`config.mk`:
```
export PLATFORM = ihp-sg13g2
export DESIGN_NAME = mem_bus_arbiter
export DESIGN_NICKNAME = d
export VERILOG_FILES = /design/src/rtl/mem_bus_arbiter.sv
export SDC_FILE = /design/constraint.sdc
export NUM_CORES = 1
export LEC_CHECK = 0
export ABC_AREA = 0
export BUFFER_PORTS_ARGS = -buffer_cell sg13g2_buf_2
export CAP_MARGIN = 20
export CORE_MARGIN = 35
export CORE_UTILIZATION = 46
export DETAILED_ROUTE_END_ITERATION = 6
export PLACE_DENSITY = 0.88
export SLEW_MARGIN = 20
export SYNTH_ARGS = -nofsm -noshare
export SYNTH_HDL_FRONTEND = slang
export SYNTH_SLANG_ARGS = --single-unit
```
`constraint.sdc`:
```
create_clock -name clk -period 3.2 [get_ports clk]
set_input_delay 0.32 -clock clk [delete_from_list [all_inputs] [get_ports clk]]
set_output_delay 0.32 -clock clk [all_outputs]
set_load 0.01 [all_outputs]
```
`src/rtl/mem_bus_arbiter.sv`:
```
// Arbitrates the fetch (I) and load/store (D) requesters onto one downstream memory port,
// running one outstanding transaction at a time and routing the response back to its owner.
module mem_bus_arbiter #(
  parameter int STARVE_LIMIT = 4
) (
  input  logic        clk,
  input  logic        resetn,
  input  logic        i_valid,
  input  logic [31:0] i_addr,
  input  logic        i_cancel,
  output logic        i_addr_ok,
  output logic        i_data_ok,
  output logic [63:0] i_data,
  input  logic        d_valid,
  input  logic [31:0] d_addr,
  input  logic        d_write,
  input  logic [1:0]  d_size,
  input  logic [7:0]  d_strobe,
  input  logic [63:0] d_wdata,
  output logic        d_addr_ok,
  output logic        d_data_ok,
  output logic [63:0] d_data,
  output logic        m_valid,
  output logic [31:0] m_addr,
  output logic        m_write,
  output logic [1:0]  m_size,
  output logic [7:0]  m_strobe,
  output logic [63:0] m_wdata,
  input  logic        m_addr_ok,
  input  logic        m_data_ok,
  input  logic [63:0] m_data
);

  localparam int SW = $clog2(STARVE_LIMIT + 1);

  typedef enum logic [1:0] {
    IDLE = 2'd0,
    REQ  = 2'd1,
    WAIT = 2'd2
  } state_t;

  state_t         state_r;
  logic           owner_d_r;
  logic           drop_r;
  logic [SW-1:0]  d_streak_r;
  logic           m_valid_r;
  logic [31:0]    m_addr_r;
  logic           m_write_r;
  logic [1:0]     m_size_r;
  logic [7:0]     m_strobe_r;
  logic [63:0]    m_wdata_r;

  logic           i_elig_s;
  logic           grant_i_s;
  logic           grant_d_s;
  logic           resp_s;

  // Grant decision in IDLE; D wins ties until it has starved I for STARVE_LIMIT grants
  always_comb begin
    grant_i_s = 1'b0;
    grant_d_s = 1'b0;
    i_elig_s  = i_valid && !i_cancel;
    if (resetn && (state_r == IDLE)) begin
      if (d_valid && i_elig_s) begin
        if (d_streak_r == SW'(STARVE_LIMIT)) begin
          grant_i_s = 1'b1;
        end else begin
          grant_d_s = 1'b1;
        end
      end else if (d_valid) begin
        grant_d_s = 1'b1;
      end else if (i_elig_s) begin
        grant_i_s = 1'b1;
      end else begin
        grant_i_s = 1'b0;
      end
    end else begin
      grant_d_s = 1'b0;
    end
  end

  // Response completes either in REQ (accept and data together) or later in WAIT
  always_comb begin
    resp_s = 1'b0;
    if (resetn && m_data_ok) begin
      resp_s = ((state_r == REQ) && m_addr_ok) || (state_r == WAIT);
    end else begin
      resp_s = 1'b0;
    end
  end

  assign i_addr_ok = grant_i_s;
  assign d_addr_ok = grant_d_s;
  assign i_data_ok = resp_s && !owner_d_r && !drop_r;
  assign d_data_ok = resp_s && owner_d_r;
  assign i_data    = m_data;
  assign d_data    = m_data;
  assign m_valid   = m_valid_r;
  assign m_addr    = m_addr_r;
  assign m_write   = m_write_r;
  assign m_size    = m_size_r;
  assign m_strobe  = m_strobe_r;
  assign m_wdata   = m_wdata_r;

  // Transaction FSM, payload latch, cancel tracking and starvation counter
  always_ff @(posedge clk) begin
    if (!resetn) begin
      state_r    <= IDLE;
      owner_d_r  <= 1'b0;
      drop_r     <= 1'b0;
      d_streak_r <= '0;
      m_valid_r  <= 1'b0;
      m_addr_r   <= 32'd0;
      m_write_r  <= 1'b0;
      m_size_r   <= 2'd0;
      m_strobe_r <= 8'd0;
      m_wdata_r  <= 64'd0;
    end else begin
      case (state_r)
        IDLE: begin
          if (grant_d_s) begin
            state_r    <= REQ;
            owner_d_r  <= 1'b1;
            drop_r     <= 1'b0;
            m_valid_r  <= 1'b1;
            m_addr_r   <= d_addr;
            m_write_r  <= d_write;
            m_size_r   <= d_size;
            m_strobe_r <= d_strobe;
            m_wdata_r  <= d_wdata;
            if (!i_valid) begin
              d_streak_r <= '0;
            end else if (d_streak_r != SW'(STARVE_LIMIT)) begin
              d_streak_r <= d_streak_r + SW'(1);
            end else begin
              d_streak_r <= d_streak_r;
            end
          end else if (grant_i_s) begin
            state_r    <= REQ;
            owner_d_r  <= 1'b0;
            drop_r     <= 1'b0;
            m_valid_r  <= 1'b1;
            m_addr_r   <= i_addr;
            m_write_r  <= 1'b0;
            m_size_r   <= 2'd3;
            m_strobe_r <= 8'd0;
            m_wdata_r  <= 64'd0;
            d_streak_r <= '0;
          end else begin
            state_r <= IDLE;
          end
        end
        REQ: begin
          if (i_cancel && !owner_d_r) begin
            drop_r <= 1'b1;
          end
          if (m_addr_ok) begin
            m_valid_r <= 1'b0;
            if (m_data_ok) begin
              state_r <= IDLE;
              drop_r  <= 1'b0;
            end else begin
              state_r <= WAIT;
            end
          end
        end
        WAIT: begin
          if (i_cancel && !owner_d_r) begin
            drop_r <= 1'b1;
          end
          if (m_data_ok) begin
            state_r <= IDLE;
            drop_r  <= 1'b0;
          end
        end
        default: begin
          state_r   <= IDLE;
          m_valid_r <= 1'b0;
          drop_r    <= 1'b0;
        end
      endcase
    end
  end

endmodule
```
==> run metrics, run 1 <==
reg-to-reg setup timing slack 1.16 ns; Vias ~5200; count of state elements after synthesis 115; post-synthesis compound-gate area fraction around 18%; Startpoint Class flip-flop; Final Wtd Congestion between 0.5 and 0.6; Final min period around 2.0 ns; outcome finished with violations; P per Cell Area 324.2 nW/um2; worst skew pair latency 0.36 ns; fin cells 948; CP bufs+invs 5; crit-path max FO 7; first-pass GRT wire length approximately 44 mm; drt via density around 5.5; initial drt markers 357; Die H 218.0 um; main flop type after synthesis dfrbpq_1; Ant. Diodes 0; RSZ-0062 raised after global routing no; crit path DAT 2.28 ns; slew margin rel. about three quarters; multiplexer area fraction after synthesis 0%; final wirelength roughly 32 mm; slowest stage delay, CP between 0.5 and 0.6 ns; Setup CP Type flip-flop to flip-flop; ANT nets after route 0; Placed Instances roughly 890; share of cells above drive strength 1 between 30% and 40%; Tap Cells 0; clk_skew approximately 0.0048 ns; Req. time, crit path about 3.4 ns; max_cap viols 0; post-route clock period utilization about 64%; clk root buf buf_8; TNS Setup 0 ns; most common cell after layout, fill and taps aside buf_2; failing checks fanout limit; area grow syn2layout 37.41%; CP cell instances nor2_2, and2_2, nand3_1, buf_1, buf_1, buf_1, buf_1, buf_1, nand2_1, a21oi_1; Worst-path clk slew 0.02 ns; synth warn 1; Tot GR Track Use roughly 8.4%; actual slew at the worst max-slew pin around 0.67 ns; Lkg Pwr ~0.57 uW; post-synthesis sequential area ratio a little under three fifths; CTS resizes 0; number of library cell types mapped by synthesis 25; post-synthesis simple-gate area fraction 10.99%; VDD IR-drop max roughly 5.6 mV; syn_area_per_cell approximately 16 um2; Post-Syn Instances between 600 and 700; main combinational cell family by area after synthesis compound AO/OA/AOI/OAI gates; H-tree Lvls 5; CP dominant cell by count buf_1; critical path's slowest cell nand3_1; Final Setup Violations 0; largest net degree at the start of global routing 17; Die W approximately 220 um; top cell family by delay on the critical path simple AND/OR/NAND/NOR gates; number of port buffers 257; Slew Viols, Final 0; GRT Residual Overflow 0; clk buf depth 3; Initial Utilization between 40% and 50%; WL per Instance 33.23 um; fmax slightly below 0.5 GHz; die area around 48000 um2; Fillers approximately 1000; worst hold slack between 0.1 and 0.15 ns; vias in the first global route roughly 5500; XOR/XNOR share of the synthesized area 0%; Core Box Area 21240 um2; final core occ between 60% and 70%; most frequent cells in the layout 257 x buf_2, 115 x dfrbpq_1, 115 x tiehi; number of clock sinks 115; Synth Cell Area slightly above 10000 um2; Post-DP Area roughly 12000 um2; CP Capture Type flip-flop; TritonRoute pass-1 iters 4; CTS buffer count around 50; HPWL Detailed roughly 26 mm; max-fanout violation count 1; # rows 38; initial antenna violation count 0; min-delay worst type input pin to flip-flop; DRC 0; IO Count between 400 and 500; Setup Buffers After CTS 0; Final Cell Area around 14000 um2; TritonCTS clock tree built; Post-CTS Hold Buffers 0; final net count 1147; Hold Vio Cnt, Final 0
-- sequential cells by signal, indices dropped and copies added (netlist names) --
signal      cells
m_size          2
d_streak_r      3
m_valid         1
owner_d_r       1
m_wdata        64
m_strobe        8
state_r         2
drop_r          1
m_write         1
m_addr         32
-- worst paths after layout --
check,startpoint,endpoint,cells after the start
max,state_r[1],m_addr[24],10
min reg2reg,m_valid,m_valid,2
max reg2reg,state_r[1],m_addr[24],10
min,m_data_ok,state_r[1],2
-- area by class of cell --
type	instances	area [um2]	share of cell area [%]
sequential	115	5634	40.72
multi-input combinational	330	2943	21.27
timing repair buffer	320	2789	20.15
clock buffer	49	1504	10.87
tie	115	834.6	6.032
clock inverter	13	70.76	0.5114
inverter	6	61.69	0.4458
-- routing by layer --
| layer | vias up | track usage (%) | share of wire (%) | wire length, um |
|---|---|---|---|---|
| Metal2 | 2474 | 19.25 | 49 | 15590 |
| Metal1 | 2626 | - | - | - |
| Metal4 | 0 | 0.2155 | 2.6 | 823 |
| Metal3 | 134 | 14.72 | 48 | 15090 |
| Metal5 | - | 0 | 0 | 0 |
-- synth_stat cells (2+ instances only) --
library cell / count / area, um2
nand2_1: 40 / 290.3
o21ai_1: 37 / 335.7
inv_1: 5 / 27.22
and2_1: 2 / 18.14
a22oi_1: 75 / 813.6
buf_2: 13 / 117.9
nor2_1: 80 / 580.6
buf_1: 146 / 1060
a21o_1: 2 / 25.40
a21oi_1: 71 / 644.1
nor3_1: 3 / 27.22
buf_4: 9 / 130.6
dfrbpq_1: 115 / 5634
buf_8: 3 / 70.76
nand3_1: 4 / 36.29
nor2b_1: 6 / 54.43
nand4_1: 2 / 21.77
and3_1: 3 / 38.10
nand2b_1: 2 / 18.14
-- power by group --
group / total (uW) / switching (uW) / internal, uW
registers: 2080 / 29.0 / 2050
logic: 331 / 192 / 139
clock network: 2080 / 585 / 1490
total: 4490 / 806 / 3680
-- through the flow --
step                setup slack [ns]  total power, uW
floorplan                      2.068             2301
global route                  0.9724             4625
CTS                            1.128             4504
finish                         1.161             4486
detailed placement             1.077             2419
global placement               1.136             2410
-- worst reg2reg max path: cells and delay by family (launching register included) --
| family | cells | stage delay, ns |
|---|---|---|
| buffers and inverters | 5 | 0.79 |
| flip-flops | 1 | 0.21 |
| AO/OA/AOI/OAI | 1 | 0.06 |
| AND/OR/NAND/NOR | 4 | 0.87 |
-- cells by family after synthesis --
family / count (synthesis)
simple gates: 144
flops: 115
other cells: 1
compound gates: 186
buf+inv: 178
Note: power is estimated with default switching activity, not from simulation.
==> inputs of run 2 (changes only) <==
Settings changed: ABC_AREA 0 to 1, CORE_UTILIZATION 46 to 43, PLACE_DENSITY 0.88 to 0.82.
Clock period 3.2 ns to 2 ns, I/O delays scaled along.
==> run 2 against run 1 <==
Effect of this change:
- core utilization fell by 5.4 points
- sequential power rose by 61%
- combinational power rose by 75%
- largest power group unchanged
- via count fell by 2.9%
- critical path depth fell by 3
- count of clock-buffer cells in the layout did not move
- clock power rose by 59%
- the flow still finishes with violations (fanout limit)
- synthesized area rose by 2.0%
==> run metrics, run 2 <==
actual slew at the worst max-slew pin 0.2200 ns (was 0.6704 ns); TritonCTS clock tree built (unchanged); final core occ 59.81% (was 65.16%); synth warn 1 (unchanged); most frequent cells in the layout 258 x buf_2, 115 x dfrbpq_1, 115 x tiehi (was 257 x buf_2, 115 x dfrbpq_1, 115 x tiehi); WL per Instance 31.77 um (was 33.23 um); count of state elements after synthesis 115 (unchanged); P per Cell Area 519.2 nW/um2 (was 324.2 nW/um2); first-pass GRT wire length 42.48 mm (was 44.03 mm); Synth Cell Area 10270 um2 (was 10070 um2); clk buf depth 3 (unchanged); XOR/XNOR share of the synthesized area 0.1414% (was 0%); ANT nets after route 0 (unchanged); crit-path max FO 8 (was 7); initial drt markers 251 (was 357); Req. time, crit path 1.80 ns (was 3.44 ns); max-fanout violation count 1 (unchanged); IO Count 450 (unchanged); DRC 0 (unchanged); Tot GR Track Use 7.694% (was 8.441%); TNS Setup 0 ns (unchanged); ranking of synthesized cells by area dfrbpq_1 55%, buf_1 10%, a22oi_1 7.7% (was dfrbpq_1 56%, buf_1 11%, a22oi_1 8.1%); post-synthesis simple-gate area fraction 11.51% (was 10.99%); most common cell after layout, fill and taps aside buf_2 (unchanged); slew margin rel. 91.22% (was 73.26%); outcome finished with violations (unchanged); area grow syn2layout 35.70% (was 37.41%); Sw Ratio 17.99% (was 17.96%); post-synth top area share 54.88% (was 55.96%); Final Wtd Congestion 0.5997 (was 0.5976); clk root buf buf_8 (unchanged); Lkg Pwr 0.6817 uW (was 0.5687 uW); post-synthesis sequential area ratio 54.88% (was 55.96%); Hold Vio Cnt, Final 0 (unchanged); Vias 5082 (was 5234); CTS resizes 0 (unchanged); worst skew pair latency 0.36 ns (about the same); Synth area leader dfrbpq_1 (unchanged); max_cap viols 0 (unchanged); number of port buffers 257 (unchanged); max reg flops 64 (unchanged); Initial Utilization 44.07% (was 47.42%); Clock power frac 45.7% (was 46.3%); RSZ-0062 raised after global routing no (unchanged); main combinational cell family by area after synthesis compound AO/OA/AOI/OAI gates (unchanged); CP Capture Type output port (was flip-flop); Worst-path clk slew 0.02 ns (about the same); H-tree Lvls 5 (unchanged); Final min period roughly 1.6 ns; post-synthesis compound-gate area fraction 17.26% (was 18.21%); syn_area_per_cell 16.40 um2 (was 16.14 um2); Ant. Diodes 0 (unchanged); Die W 224.5 um (was 218.0 um); Final Setup Violations 0 (unchanged); Post-Syn Instances 626 (was 624); failing checks fanout limit (unchanged); main flop type after synthesis dfrbpq_1 (unchanged); final wirelength 30.35 mm (was 31.50 mm); initial antenna violation count 0 (unchanged); # rows 40 (was 38); HPWL Detailed 25.51 mm (was 25.68 mm); share of cells above drive strength 1 33.30% (was 32.59%); largest net degree at the start of global routing 17 (unchanged); GRT Residual Overflow 0 (unchanged); post-route clock period utilization a little over 80%; combinational share of power 8.0% (was 7.4%); Tap Cells 0 (unchanged); TritonRoute pass-1 iters 4 (unchanged); number of library cell types mapped by synthesis 23 (was 25); final net count 1154 (was 1147); fmax 0.6160 GHz; crit path DAT 1.42 ns (was 2.28 ns); Pint 5932 uW (was 3680 uW); Setup CP Type flip-flop to output port (was flip-flop to flip-flop); VDD IR-drop max 6.688 mV (was 5.597 mV); CTS buffer count 49 (unchanged); min-delay worst type input pin to flip-flop (unchanged); Slew Viols, Final 0 (unchanged); Startpoint Class flip-flop (unchanged); vias in the first global route 5406 (was 5496); Reg power frac 46.3% (was 46.4%); clk_skew 0.004390 ns (was 0.004783 ns); Synth top cells by count 146 x buf_1, 115 x dfrbpq_1, 83 x nor2_1, 73 x a22oi_1, 68 x o21ai_1 (was 146 x buf_1, 115 x dfrbpq_1, 80 x nor2_1, 75 x a22oi_1, 71 x a21oi_1); P_sw 1301 uW (was 805.6 uW); Die H 224.5 um (was 218.0 um); number of clock sinks 115 (unchanged); Core Box Area 23300 um2 (was 21240 um2); die area 50410 um2 (was 47500 um2); most common cell in the synthesized netlist buf_1 (unchanged); multiplexer area fraction after synthesis 0% (unchanged); drt via density 5.321 (was 5.521)
[run 2: metrics by stage]
stage	hold slack (ns)	cells	total power [uW]	area (um2)	setup slack [ns]
floorplan	0.2528	740	3766	11100	1.058
global placement	0.2780	892	3928	12340	0.6040
detailed placement	0.2789	892	3944	12340	0.5142
CTS	0.02005	955	7267	13930	0.3300
global route	0.01825	955	7467	13930	0.2414
finish	0.04092	955	7234	13930	0.3766
[run 2: worst paths after layout]
check | to | cells past startpoint | slack [ns] | startpoint
max | d_addr_ok | 7 | 0.38 | state_r[1]
min | m_wdata[25] | 3 | 0.04 | d_wdata[25]
max reg2reg | m_wdata[17] | 9 | 0.51 | state_r[1]
min reg2reg | m_size[0] | 2 | 0.29 | m_size[0]
[run 2: timing repair]
item | 4_1_cts | 5_1_grt
hold endpoints to repair | 1 | 0
hold buffers | 1 | 0
setup endpoints to repair | 0 | 0
setup buffers | 0 | 0
[run 2: logic make-up (layout without fill, tap and decap cells)]
| logic type | count (synthesis) | after routing |
|---|---|---|
| AOI/OAI and AO/OA | 181 | 181 |
| xor gates and xnor gates | 1 | 1 |
| buffers and inverters | 182 | 397 |
| DFF | 115 | 115 |
| other | 1 | 115 |
| and+or+nand+nor | 146 | 146 |
[run 2: power by group through the flow]
stage / Sequential, uW / Combinational, uW / Clock [uW]
floorplan: 3390 / 380 / 0
global placement: 3370 / 562 / 0
detailed placement: 3370 / 574 / 0
CTS: 3350 / 579 / 3340
global route: 3360 / 640 / 3470
finish: 3350 / 578 / 3310
[run 2: cell type report]
type | count | area [um2]
clock buffer | 49 | 1504
sequential | 115 | 5634
tie | 115 | 834.6
inverter | 10 | 67.13
clock inverter | 13 | 70.76
timing repair buffer | 325 | 2852
multi-input combinational | 328 | 2970
fill | 1244 | 9364
[run 2: layer usage]
layer	wire (um)	vias up	track usage, %
Metal5	7	-	0
Metal4	872	4	0.6329
Metal3	13940	131	12.74
Metal2	15530	2315	17.98
Metal1	-	2632	-
[run 2: critical path, cell delays in order, from the launching register on]
cell and delay (ns):
dfrbpq_1 0.21, nor2_2 0.10, nand3_1 0.10, nor2_2 0.15
buf_8 0.13, buf_1 0.11, buf_1 0.14, buf_2 0.12
==> inputs of run 3 (changes only) <==
Clock period 2 ns to 1.5 ns, I/O delays scaled along.
==> run 3 against run 2 <==
Effect of this change:
- the run still ends with fanout limit unresolved
- count of clock-buffer cells in the layout is the same
- highest routed layer unchanged
- critical endpoint is now m_wdata[54]
- first-iteration DRC count grew 44%
- via count grew 10%
- critical path depth grew 1
- largest power group unchanged
- non-clock buffer count grew 74
==> run metrics, run 3 (synthesis gave the netlist of run 2 again) <==
outcome finished with violations (unchanged); failing checks fanout limit (unchanged); first-pass GRT wire length 45.95 mm (was 42.48 mm); Initial Utilization 44.07% (unchanged); Setup CP Type flip-flop to flip-flop (was flip-flop to output port); Final min period between 1 and 1.5 ns; most common cell after layout, fill and taps aside buf_2 (unchanged); RSZ-0062 raised after global routing no (unchanged); hold path cells 3 (unchanged); Final Wtd Congestion 0.5934 (was 0.5997); clk buf depth 3 (unchanged); HPWL Detailed 25.14 mm (was 25.51 mm); Slew Viols, Final 0 (unchanged); GRT Residual Overflow 0 (unchanged); Hold Crit Endpoint m_wdata[36] (was m_wdata[25]); WL per Instance 32.24 um (was 31.77 um); Critical R2R Launch state_r[1] (unchanged); TritonRoute pass-1 iters 4 (unchanged); capturing point of the worst reg2reg path m_wdata[54] (was m_wdata[17]); # rows 40 (unchanged); fmax approximately 0.72 GHz; slew margin rel. 92.14% (was 91.22%); TNS Setup 0 ns (unchanged); Hold Vio Cnt, Final 0 (unchanged); Vias 5594 (was 5082); Req. time, crit path 1.73 ns (was 1.80 ns); CTS buffer count 49 (unchanged); final net count 1228 (was 1154); final wirelength 33.17 mm (was 30.35 mm); post-route clock period utilization between 90 and 100%; area grow syn2layout 47.13% (was 35.70%); clk_skew 0.007083 ns (was 0.004390 ns); initial antenna violation count 0 (unchanged); number of port buffers 257 (unchanged); most frequent cells in the layout 266 x buf_2, 115 x dfrbpq_1, 115 x tiehi (was 258 x buf_2, 115 x dfrbpq_1, 115 x tiehi); Tot GR Track Use 8.325% (was 7.694%); max reg flops 64 (unchanged); Tap Cells 0 (unchanged); ANT nets after route 0 (unchanged); largest net degree at the start of global routing 17 (unchanged); share of cells above drive strength 1 31.88% (was 33.30%); crit-path max FO 8 (unchanged); number of clock sinks 115 (unchanged); min-delay worst type input pin to flip-flop (unchanged); worst skew pair latency 0.36 ns (about the same); power after layout 9781 uW (was 7234 uW); Die H 224.5 um (unchanged); max-fanout violation count 1 (unchanged); H-tree Lvls 5 (unchanged); fin cells 1029 (was 955); Ant. Diodes 0 (unchanged); DRC 0 (unchanged); Lkg Pwr 0.6503 uW (was 0.6817 uW); Final Setup Violations 0 (unchanged); hold wc startpoint d_wdata[36] (was d_wdata[25]); Placed Instances 898 (was 892); IO Count 450 (unchanged); P per Cell Area 647.4 nW/um2 (was 519.2 nW/um2); clk root buf buf_8 (unchanged); CP Capture Type flip-flop (was output port); VDD IR-drop max 11.90 mV (was 6.688 mV); R2R cell count 8 (was 9); drt via density 5.436 (was 5.321); Fillers 1087 (was 1244); max_cap viols 0 (unchanged); Die W 224.5 um (unchanged); vias in the first global route 5753 (was 5406); die area 50410 um2 (unchanged); crit path DAT 1.62 ns (was 1.42 ns); initial drt markers 362 (was 251); Worst-path clk slew 0.03 ns (was 0.02 ns); Core Box Area 23300 um2 (unchanged); reg-to-reg setup timing slack 0.11 ns (was 0.51 ns); TritonCTS clock tree built (unchanged); Startpoint Class flip-flop (unchanged); actual slew at the worst max-slew pin 0.1971 ns (was 0.2200 ns)
-- run 3: changes by cell type in the layout (fill, tap and decap cells not counted), sizes merged --
cell,change
buf,+8
dlygate4sd3,+66
-- run 3: power breakdown --
group	switching [uW]	internal, uW
clock	1220	3180
sequential	71.7	4400
combinational	470	440
total	1770	8010
-- run 3: critical path, cell delays in order (launching register included) --
cell	delay, ns
dfrbpq_1	0.21
nor2_2	0.10
nand3_1	0.10
nor2_2	0.11
buf_2	0.14
buf_1	0.17
buf_1	0.20
a22oi_1	0.13
nor2_1	0.09
-- run 3: final cells by class --
| class | count | area, um2 | area share (%) |
|---|---|---|---|
| clock buffer | 49 | 1504 | 9.957 |
| sequential | 115 | 5634 | 37.29 |
| clock inverter | 13 | 70.76 | 0.4684 |
| inverter | 10 | 67.13 | 0.4444 |
| multi-input combinational | 328 | 2970 | 19.66 |
| timing repair buffer | 399 | 4026 | 26.65 |
| tie | 115 | 834.6 | 5.525 |
-- run 3: through the flow --
stage	hold WS (ns)	worst slack [ns]	util (%)	cell area, um2
6_report	0.01350	0.1085	64.84	15110
4_1_cts	0.0006161	0.07922	64.46	15020
3_5_place_dp	0.2798	0.1744	53.29	12410
2_1_floorplan	0.2028	0.5582	-	11100
3_3_place_gp	0.2762	0.2452	53.29	12410
5_1_grt	0.003161	0.0002945	64.84	15110
-- run 3: worst max path at each step --
stage,from,end,slack (ns),depth (start not counted)
3_5_place_dp,state_r[1],m_wdata[12],0.17,8
3_3_place_gp,state_r[1],m_wdata[59],0.25,8
4_1_cts,state_r[1],d_addr_ok,0.08,6
2_1_floorplan,state_r[1],m_addr[14],0.56,10
5_1_grt,state_r[1],m_wdata[54],0.0003,8
6_report,state_r[1],m_wdata[54],0.11,8
-- run 3: metal layers --
| layer | global-route usage [%] | up-vias | routed length [um] |
|---|---|---|---|
| Metal1 | - | 2783 | - |
| Metal4 | 0.9789 | 4 | 1993 |
| Metal2 | 20.37 | 2553 | 17080 |
| Metal5 | 0 | - | 5 |
| Metal3 | 12.83 | 254 | 14090 |
-- run 3: timing repair --
item                                    CTS  global route
hold endpoints to repair                 63             4
setup buffers                             0             2
endpoints found under the setup margin    0             3
gates resized for setup                   0             1
hold buffers                             63             4
